[src/rtl/uart_line_buffer.sv]
// Line-assembly stage behind the UART RX buffer: edits incoming bytes into a line
// and replays the finished line as a valid/ready byte stream with a last-beat flag.
module uart_line_buffer #(
  parameter int MAX_LEN = 32,
  parameter int LW      = $clog2(MAX_LEN + 1)
) (
  input  logic          clk,
  input  logic          rst,
  input  logic [7:0]    rx_data,
  input  logic          rx_empty,
  output logic          rx_get,
  output logic [7:0]    line_data,
  output logic          line_valid,
  output logic          line_last,
  output logic          line_err,
  input  logic          line_ready,
  output logic [LW-1:0] line_len
);

  localparam int            IW      = $clog2(MAX_LEN);
  localparam logic [LW-1:0] LEN_MAX = LW'(MAX_LEN);
  localparam logic [LW-1:0] ONE     = LW'(1);

  localparam logic [0:0] S_COLLECT = 1'b0;
  localparam logic [0:0] S_EMIT    = 1'b1;

  logic [7:0]    mem [MAX_LEN];
  logic [0:0]    state;
  logic [LW-1:0] len;
  logic [LW-1:0] rd;
  logic          ovf;

  logic accept;
  logic is_print;
  logic is_bs;
  logic is_term;
  logic at_last;
  logic xfer;
  logic has_room;

  assign accept   = (state == S_COLLECT) && !rx_empty;
  assign is_print = (rx_data >= 8'h20) && (rx_data <= 8'h7E);
  assign is_bs    = (rx_data == 8'h08) || (rx_data == 8'h7F);
  assign is_term  = (rx_data == 8'h0D) || (rx_data == 8'h0A);
  assign has_room = (len != LEN_MAX);
  assign at_last  = (rd == len - ONE);

  assign rx_get     = !rst && (state == S_COLLECT);
  assign line_valid = (state == S_EMIT);
  assign line_last  = line_valid && at_last;
  assign line_err   = line_last && ovf;
  assign line_data  = line_valid ? mem[rd[IW-1:0]] : 8'h00;
  assign line_len   = len;
  assign xfer       = line_valid && line_ready;

  // Line storage carries no reset; only slots below len are ever read back.
  always_ff @(posedge clk) begin
    if (accept && is_print && has_room) begin
      mem[len[IW-1:0]] <= rx_data;
    end
  end

  always_ff @(posedge clk or posedge rst) begin
    if (rst) begin
      state <= S_COLLECT;
      len   <= '0;
      rd    <= '0;
      ovf   <= 1'b0;
    end else begin
      case (state)
        S_COLLECT: begin
          if (accept) begin
            if (is_print) begin
              if (has_room) begin
                len <= len + ONE;
              end else begin
                ovf <= 1'b1;
              end
            end else if (is_bs) begin
              if (len != '0) begin
                len <= len - ONE;
              end
            end else if (is_term) begin
              // An empty terminator (e.g. LF after CR) also forgets a past overflow.
              if (len != '0) begin
                state <= S_EMIT;
                rd    <= '0;
              end else begin
                ovf <= 1'b0;
              end
            end
          end
        end
        S_EMIT: begin
          if (xfer) begin
            if (at_last) begin
              state <= S_COLLECT;
              len   <= '0;
              rd    <= '0;
              ovf   <= 1'b0;
            end else begin
              rd <= rd + ONE;
            end
          end
        end
        default: state <= S_COLLECT;
      endcase
    end
  end

endmodule
[config.mk]
export PLATFORM = ihp-sg13g2
export DESIGN_NAME = uart_line_buffer
export DESIGN_NICKNAME = d
export VERILOG_FILES = /design/src/rtl/uart_line_buffer.sv
export SDC_FILE = /design/constraint.sdc
export NUM_CORES = 1
export LEC_CHECK = 0
export BUFFER_PORTS_ARGS = -buffer_cell sg13g2_buf_4
export CAP_MARGIN = 20
export CORE_MARGIN = 24
export CORE_UTILIZATION = 61
export CTS_CLUSTER_SIZE = 5
export DETAILED_ROUTE_END_ITERATION = 10
export PLACE_DENSITY = 0.8
export RECOVER_POWER = 50
export SLEW_MARGIN = 20
export SYNTH_ARGS = -nofsm -noshare
export SYNTH_HDL_FRONTEND = slang
export SYNTH_SLANG_ARGS = --single-unit
export TNS_END_PERCENT = 10
[constraint.sdc]
create_clock -name clk -period 1.7 [get_ports clk]
set_clock_uncertainty 0.2 [all_clocks]
set_input_delay 0.17 -clock clk [delete_from_list [all_inputs] [get_ports clk]]
set_output_delay 0.17 -clock clk [all_outputs]
set_load 0.02 [all_outputs]
# Word level (Yosys, flattened, before mapping)
# Memories as Yosys holds them, arrays and structs flattened.
# Cells that the tools add are included.
# Widths: inputs -> output; s select.
[word_totals] reg_bits=14 mem_bits_rw=256 n_memories=1
[op_classes] reduce_logical=16 muxes=36 magnitude_cmp=2 n_eq_ne=20 bitwise=1 n_addsub=3
[memory_table] memory="mem" words=32 width=8 read_ports=1 rd_ports_with_merged_regs=0 write_ports=1 line_no="27" rtl="logic [7:0] mem [MAX_LEN];"
[ops] cell="$mux 6" n=14
[ops] cell="$eq 8x4->1 const B" n=3
[ops] cell="$pmux 6 s2" n=2
[ops] cell="$ne 3x3->1 const B" n=6
[ops] cell="$mux 1" n=17
[ops] cell="$add 6x1->6 const B" n=2
[ops] cell="$reduce_and 6->1" n=2
[ops] cell="$eq 8x7->1 const B" n=1
[ops] cell="$ge 8x6->1 const B" n=1
[ops] cell="$le 8x7->1 const B" n=1
[ops] cell="$logic_and 1x1->1" n=8
[ops] cell="$mux 8" n=1
[ops] cell="$ne 2x2->1 const B" n=4
[ops] cell="$reduce_and 7->1" n=1
[ops] cell="$eq 6x6->1" n=1
[ops] cell="$ne 2x1->1 const B" n=3
[ops] cell="$ne 6x6->1 const B" n=1
[ops] cell="$reduce_bool 6->1" n=1
[ops] cell="$sub 6x1->6 const B" n=1
[ops] cell="$pmux 1 s2" n=2
[ops] cell="$ne 3x2->1 const B" n=1
[ops] cell="$logic_not 1->1" n=2
[ops] cell="$logic_or 1x1->1" n=2
[ops] cell="$not 1->1" n=1

# Depth between registers and ports, before layout
# Gate-level depths: netlist of run 1.
[depth] word_depth=7 depth_mapped=11

# Worst setup path after synthesis of run 1
# Ideal clock, no wire load.
[synth_timing] path_type="flip-flop to output port" startpoint="register len[3], in the netlist line_len[3]" endpoint="output line_err" path_slack_ns=-0.030 t_arrival_ns=1.360 stages_incl_launch_ff=7 path_buffers=1 cell_sequence="dfrbpq_1 -> buf_2 -> xor2_1 -> xnor2_1 -> nand4_1 -> nor3_1 -> and2_1"
[synth_via] elab_chain_len=4
[synth_lines] item="start: declaration" line_no="29" rtl="logic [LW-1:0] len;"
[synth_lines] item="start signal: assignment" line_no="75" rtl="len <= len + ONE;"
[synth_lines] item="start signal: assignment" line_no="81" rtl="len <= len - ONE;"
[synth_lines] item="$sub 6x1->6" line_no="46" rtl="assign at_last = (rd == len - ONE);"
[synth_lines] item="$eq 6x6->1" line_no="46"
[synth_lines] item="$logic_and 1x1->1" line_no="50" rtl="assign line_last = line_valid && at_last;"
[synth_lines] item="net line_last" line_no="14" rtl="output logic line_last,"
[synth_lines] item="$logic_and 1x1->1" line_no="51" rtl="assign line_err = line_last && ovf;"
[synth_lines] item="end: declaration" line_no="15" rtl="output logic line_err,"
# The timed path passes the listed nets, and every way through them passes these cells.

# Worst setup path in the final report of run 1
[layout_timing] startpoint="register rd[0]" endpoint="output line_data[2]"
[layout_via] elab_chain_len=2
[layout_lines] item="start: declaration" line_no="30" rtl="logic [LW-1:0] rd;"
[layout_lines] item="start signal: assignment" line_no="102" rtl="rd <= rd + ONE;"
[layout_lines] item="$mem_v2 32x8"
[layout_lines] item="$mux 8" line_no="52" rtl="assign line_data = line_valid ? mem[rd[IW-1:0]] : 8'h00;"
[layout_lines] item="end: declaration" line_no="12" rtl="output logic [7:0] line_data,"
# No other way between the ends.

==> impl_metrics.toml, run 1 <==
[floorplan]
die_boundary_height_um = 246
boundaryPins = 30
design.die.area_um2 = 60500
placement_rows = 51
core_region_area_um2 = 38100
dieWidth_um = 246
starting_utilization_of_the_core_area_pct = 62.7
tap_cells = 0

[place]
io_buffer_count = 29
preCtsSetupSlack_ns = -0.179
post-place-cells = 1290
dp.final_hpwl_mm = 31.5
gpl.final_weighted_congestion = 0.507

[flow_run]
maxCapViolCount = 0

[layout]
post_route_cells_drive_above_1_share_pct = 13.5
layoutNonFillerInstCount = 1363
syn2layout_area_growth_pct = 24.1
final_net_count = 1375
diodes = 0

[setup_path]
reg2regPathDepth = 7
r2r-end = "rd[1]$_DFFE_PP0P_"
critical_path_required_ns = 1.33
crit_path_start = "rd[0]$_DFFE_PP0P_"
largest_fanout_of_any_net_on_the_critical_path = 8
r2r_setup_slack_ns = 0.01
crit-reg2reg-launch = "line_len[0]$_DFFE_PP0P_"
timing.critical_path.arrival_ns = 1.66
critPathKind = "reg -> out"
critPathCaptureType = "primary output"
critPathLaunchType = "flop"

[clock_tree]
cts_tree = "done"
worst_setup_hold_path_clk_slew_ns = 0.02
clkSinkCount = 270
clk_latency_ns = 0.33
max-clock-path-buffers = 3
tritoncts.num_buffers = 63
root_buffer = "buf_8"
clock_tree.htree_level_count = 3

[yosys]
yosysWarningCount = 1
synth-seq-cells = 270
synth_top_cell_by_area = "dfrbpq_1"
postSynthCellCount = 952
synth_flop_cell = "dfrbpq_1"
ys_types = 36
synth.top_cells.by_area = "dfrbpq_1 55%, mux2_1 17%, mux4_1 11%, buf_8 1.8%, o21ai_1 1.7%"
syn_area_um2 = 23900
post_synth_top_area_share_pct = 55.4
postSynthAreaPerCell_um2 = 25.1
synth_sequential_area_ratio_pct = 55.4

[pwr]
switching_share_of_power_pct = 19.7
total_switching_power_uw = 4240
post-layout-total-power_uw = 21500
leakagePower_uw = 0.786
max-vdd-ir-drop_v = 0.00893
p_comb_share_pct = 21.8
internal_power_uw = 17300
sequentialPowerShare_pct = 44.4
power_density_nw_per_um2 = 727
power.clock.fraction_pct = 33.9

[grt]
use_metal3_pct = 15.9
most_congested_layer_reported_by_global_routing = "Metal2"
grt_start_max_net_pins = 9
grt_first_pass_wirelength_mm = 66.7
groute.layer.metal2.usage_pct = 22.5
grt_overflow = 0
grt_antenna_before_repair = 0
grt.total_usage_pct = 9.44
first_global_vias = 8975
grt.metal4_usage_pct = 0.00707

[timing]
grt_setup_unrepaired = "yes"
drv_fanout = 0
timing.final.max_slew_violations = 0
setup-violations-final = 260
worst_relative_slew_slack_pct = 87.4
timing_worst_slew_pin_value_ns = 0.315
final_critical_path_setup_slack_ns = -0.334
hold_viol_final = 0
hold_slack_ns = 0.0322
fmax_mhz = 492
setup_total_negative_slack_ns = -24.14
timing.final.crit_share_pct = 120
fin_crit_ns = 2.03

[outcome]
outcome = "complete, but fails checks"
violated_checks = "negative setup slack"

[min_path]
hold_path.class = "in -> reg"
hold_start = "rx_data[2]"
whs_endpoint = "mem[25][2]$_DFFE_PP_"
worstHoldPathCells = 3

[drt]
route.detailed.vias_per_inst = 6.06
routed_wire_length_per_instance_um = 31.8
detail_route.drc_violations = 0
drtPass1Iterations = 4
detail_route.iter0.violations = 422
vias = 8255
drt-total-wl_mm = 43.4
detail-route-antenna-nets = 0
kinds of logic after synthesis:
family / synth area share [%]
mux: 28.3
flops: 55.4
simple gates: 7.19
buf+inv: 5.60
compound gates: 2.98
xor+xnor: 0.486
other cells: 0.0304
routing by layer:
metal   up-vias  wire [um]  share of wire [%]
Metal1     4286          -                  -
Metal3      129      20100                 46
Metal5        -         16              0.037
Metal4        3        542                1.3
Metal2     3837      22700                 52
power by group through the flow:
stage,Combinational [uW],Sequential [uW],Clock [uW]
after floorplan,3450,9530,0
after global placement,4470,9600,0
after detailed placement,4530,9620,0
after CTS,4650,9560,7300
after global routing,4900,9600,7560
final,4690,9560,7300
repair_timing:
action                                 CTS  global route
hold buffers                             8             0
pin swaps                                2             5
endpoints found under the hold margin   24             0
setup endpoints to repair               10            68
setup buffers                            0             0
gates resized for setup                  8            12
Yosys cell counts, types with 3 or more instances:
| library cell | instances |
|---|---|
| mux2_1 | 222 |
| nor2b_1 | 21 |
| nand4_1 | 3 |
| dfrbpq_1 | 270 |
| a21o_1 | 5 |
| buf_2 | 24 |
| buf_4 | 23 |
| inv_1 | 13 |
| o21ai_1 | 46 |
| mux4_1 | 72 |
| a21oi_1 | 16 |
| nor2_1 | 12 |
| nand2_1 | 45 |
| xor2_1 | 3 |
| or2_1 | 6 |
| nor4_1 | 3 |
| a221oi_1 | 3 |
| a22oi_1 | 4 |
| nand3_1 | 9 |
| and2_1 | 26 |
| nor2_2 | 16 |
| buf_1 | 37 |
| buf_8 | 18 |
| nand2b_1 | 22 |
| xnor2_1 | 5 |
| nor3_1 | 12 |
through the flow:
step | cell area [um2] | util, %
finish | 29600 | 77.7
CTS | 29700 | 77.8
floorplan | 25700 | -
detailed placement | 26700 | 70.1
global route | 29600 | 77.7
global placement | 26700 | 70.1
final cells by class:
cell class / count / area, um2
Clock buffer: 65 / 2750
Timing Repair Buffer: 193 / 2380
Tie cell: 256 / 1860
Multi-Input combinational cell: 564 / 9320
Sequential cell: 270 / 13200
Inverter: 15 / 92.5
Fill cell: 1350 / 8490
layout by cell type, fill, tap and decap left out, drive strengths merged:
cell and n:
a21o 5, nand3 9, and3 2, tiehi 256
xor2 3, or2 6, xnor2 5, dlygate4sd3 8
a221oi 3, mux4 72, buf 248, nor2 28
a22oi 4, and2 26, dfrbpq 270, nor2b 21
inv 15, or3 2, nand2 46, o21ai 46
dlygate4sd2 2, a21oi 16, nand4 3, nand3b 2
mux2 222, nor3 14, nand2b 22, and4 2
nor4 5
worst max-delay path by stage:
stage	endpoint	slack, ns	depth (start not counted)
2_1_floorplan	line_data[0]	0.06	7
3_3_place_gp	mem[19][1]$_DFFE_PP_	-0.16	10
3_5_place_dp	mem[19][2]$_DFFE_PP_	-0.18	10
4_1_cts	line_data[0]	-0.33	8
5_1_grt	line_data[2]	-0.41	8
6_report	line_data[2]	-0.33	8
sequential cells by signal (all words and copies together) (netlist names):
signal and cells:
line_len 6, line_valid 1, ovf 1, mem 256
rd 6
critical path: stages (launching register included):
cell and delay, ns:
dfrbpq_2 0.21, buf_2 0.12, buf_16 0.10, buf_16 0.08, mux4_1 0.26, mux2_1 0.19, o21ai_1 0.19, nor2b_1 0.07
buf_4 0.09
(Power assumes the default switching activity.)
==> inputs of run 2 (changes only) <==
--- a/config.mk
+++ b/config.mk
@@ -17,4 +17,3 @@
 export SYNTH_ARGS = -nofsm -noshare
 export SYNTH_HDL_FRONTEND = slang
 export SYNTH_SLANG_ARGS = --single-unit
-export TNS_END_PERCENT = 10
==> impl_metrics.toml, run 2 (synthesis results as in run 1) <==
[timing]
timing.final.crit_share_pct = 118
grt_setup_unrepaired = "yes"
drv_fanout = 0
fin_crit_ns = 2.00
hold_slack_ns = 0.0303
fmax_mhz = 499
hold_viol_final = 0
setup-violations-final = 252
final_critical_path_setup_slack_ns = -0.305
timing_worst_slew_pin_value_ns = 0.347
worst_relative_slew_slack_pct = 86.2
timing.final.max_slew_violations = 0

[setup_path]
largest_fanout_of_any_net_on_the_critical_path = 8
critPathCaptureType = "primary output"
cpLargestDelayFamily = "multiplexers"
timing.critical_path.arrival_ns = 1.63
crit_path_max_incr_delay_ns = 0.25
crit_cells = 8
reg2regPathDepth = 10
critPathLaunchType = "flop"
critical_path_required_ns = 1.33
critical-path-slowest-cell = "mux4_1"
count_of_buffer_and_inverter_cells_on_the_critical_path = 4
crit_path_frequent_cell = "buf_4"
critPathKind = "reg -> out"
timing.critical_path.cells = "buf_4 -> buf_16 -> buf_8 -> mux4_1 -> mux2_1 -> o21ai_1 -> nor2b_1 -> buf_4"

[layout]
multi_input_comb_area_um2 = 9350
post_route_cells_drive_above_1_share_pct = 14.4
most_frequent_cells_in_the_layout = "263 x dfrbpq_1, 256 x tiehi, 222 x mux2_1"
largest_register_ff_count = 256
final-seq-area_um2 = 13200
diodes = 0
final_net_count = 1398
fillerInstances = 1304
final_common_cell = "dfrbpq_1"
area_of_all_placed_cells_without_fillers_um2 = 30000
syn2layout_area_growth_pct = 25.6

[grt]
grt_overflow = 0
first_global_vias = 9030
grt_first_pass_wirelength_mm = 67.3
grt.total_usage_pct = 9.52
grt_antenna_before_repair = 0
grt_start_max_net_pins = 9

[place]
placed_area_um2 = 26700
io_buffer_count = 29
gpl.final_weighted_congestion = 0.507
dp.final_hpwl_mm = 31.5

[floorplan]
core_region_area_um2 = 38100
dieWidth_um = 246
placement_rows = 51
starting_utilization_of_the_core_area_pct = 62.7
die_boundary_height_um = 246
boundaryPins = 30
design.die.area_um2 = 60500
tap_cells = 0

[pwr]
max-vdd-ir-drop_v = 0.0117
p_comb_share_pct = 22.6
total_switching_power_uw = 4330
power_density_nw_per_um2 = 727
sequentialPowerShare_pct = 43.9
switching_share_of_power_pct = 19.9
leakagePower_uw = 0.777
power.clock.fraction_pct = 33.5
internal_power_uw = 17500

[clock_tree]
cts_tree = "done"
max-clock-path-buffers = 3
clk_latency_ns = 0.33
root_buffer = "buf_8"
tritoncts.num_buffers = 63
clock_tree.htree_level_count = 3
worst_setup_hold_path_clk_slew_ns = 0.02
clkSinkCount = 270

[flow_run]
maxCapViolCount = 0

[drt]
vias = 8402
routed_wire_length_per_instance_um = 32.1
detail_route.drc_violations = 0
drtPass1Iterations = 4
detail_route.iter0.violations = 455
route.detailed.vias_per_inst = 6.06
drt-total-wl_mm = 44.4
detail-route-antenna-nets = 0

[min_path]
worstHoldPathCells = 3
hold_path.class = "in -> reg"

[outcome]
violated_checks = "negative setup slack"
outcome = "complete, but fails checks"
==> run 2: changes by cell type in the layout (fill, tap and decap cells not counted), moves of 4 or more <==
cell      previous run  this run
buf_1               92       107
dfrbpq_1           268       263
dfrbpq_2             2         7
nand2_2              2         6
nand2_1             44        40
buf_8               30        40
buf_4               51        46
==> run 2: metrics by stage <==
step	power (uW)	worst slack (ns)	setup TNS, ns	util [%]	cells
2_1_floorplan	13000	0.0593	0	-	1207
3_3_place_gp	14100	-0.156	-21.25	70.1	1290
3_5_place_dp	14100	-0.179	-25.00	70.1	1290
4_1_cts	21600	-0.334	-2.95	78.2	1371
5_1_grt	22300	-0.414	-30.79	78.7	1386
6_report	21800	-0.305	-14.93	78.7	1386
==> run 2: worst register-to-register path: stages (launching register included) <==
cell and delay (ns):
dfrbpq_1 0.28, xor2_1 0.16, xnor2_1 0.11, nand4_1 0.14, buf_2 0.13, buf_2 0.08
buf_1 0.06, o21ai_1 0.16, buf_2 0.17, o21ai_1 0.08, a21o_1 0.13
==> run 2: power by group through the flow <==
stage	logic, uW	clock network [uW]	registers, uW
final	4930	7300	9570
after global routing	5140	7560	9610
after CTS	4740	7300	9580
after detailed placement	4530	0	9620
after global placement	4470	0	9600
after floorplan	3450	0	9530
==> run 2: routing by layer <==
metal | vias to the layer above | GRT usage [%] | routed length (um)
Metal1 | 4326 | - | -
Metal2 | 3927 | 22.8 | 23400
Metal3 | 149 | 15.9 | 20300
Metal4 | 0 | 0.0141 | 798
Metal5 | - | 0 | 0
==> run 2: final timing paths <==
| check | slack [ns] | endpoint | start |
|---|---|---|---|
| max reg2reg | -0.12 | rd[1]$_DFFE_PP0P_ | rd[3]$_DFFE_PP0P_ |
| max in group asynchronous | 0.45 | line_len[0]$_DFFE_PP0P_ | rst |
| min in group asynchronous | 0.54 | rd[4]$_DFFE_PP0P_ | rst |
| min reg2reg | 0.07 | mem[6][7]$_DFFE_PP_ | mem[6][7]$_DFFE_PP_ |
| min | 0.03 | mem[25][2]$_DFFE_PP_ | rx_data[2] |
| max | -0.30 | line_data[2] | rd[0]$_DFFE_PP0P_ |
==> run 2: layout make-up <==
type,count,area share (%)
flip-flops and latches,270,44.1
multi-input cells,564,31.1
tie cells,256,6.19
inverters,15,0.308
repair buffers,216,9.05
clock buffers,65,9.17
==> run 2: repair_timing <==
item | 4_1_cts | 5_1_grt
endpoints found under the setup margin | 10 | 125
resized for setup | 18 | 26
setup buffers | 8 | 19
hold endpoints to repair | 24 | 0
hold buffers | 8 | 0
pin swaps | 5 | 19
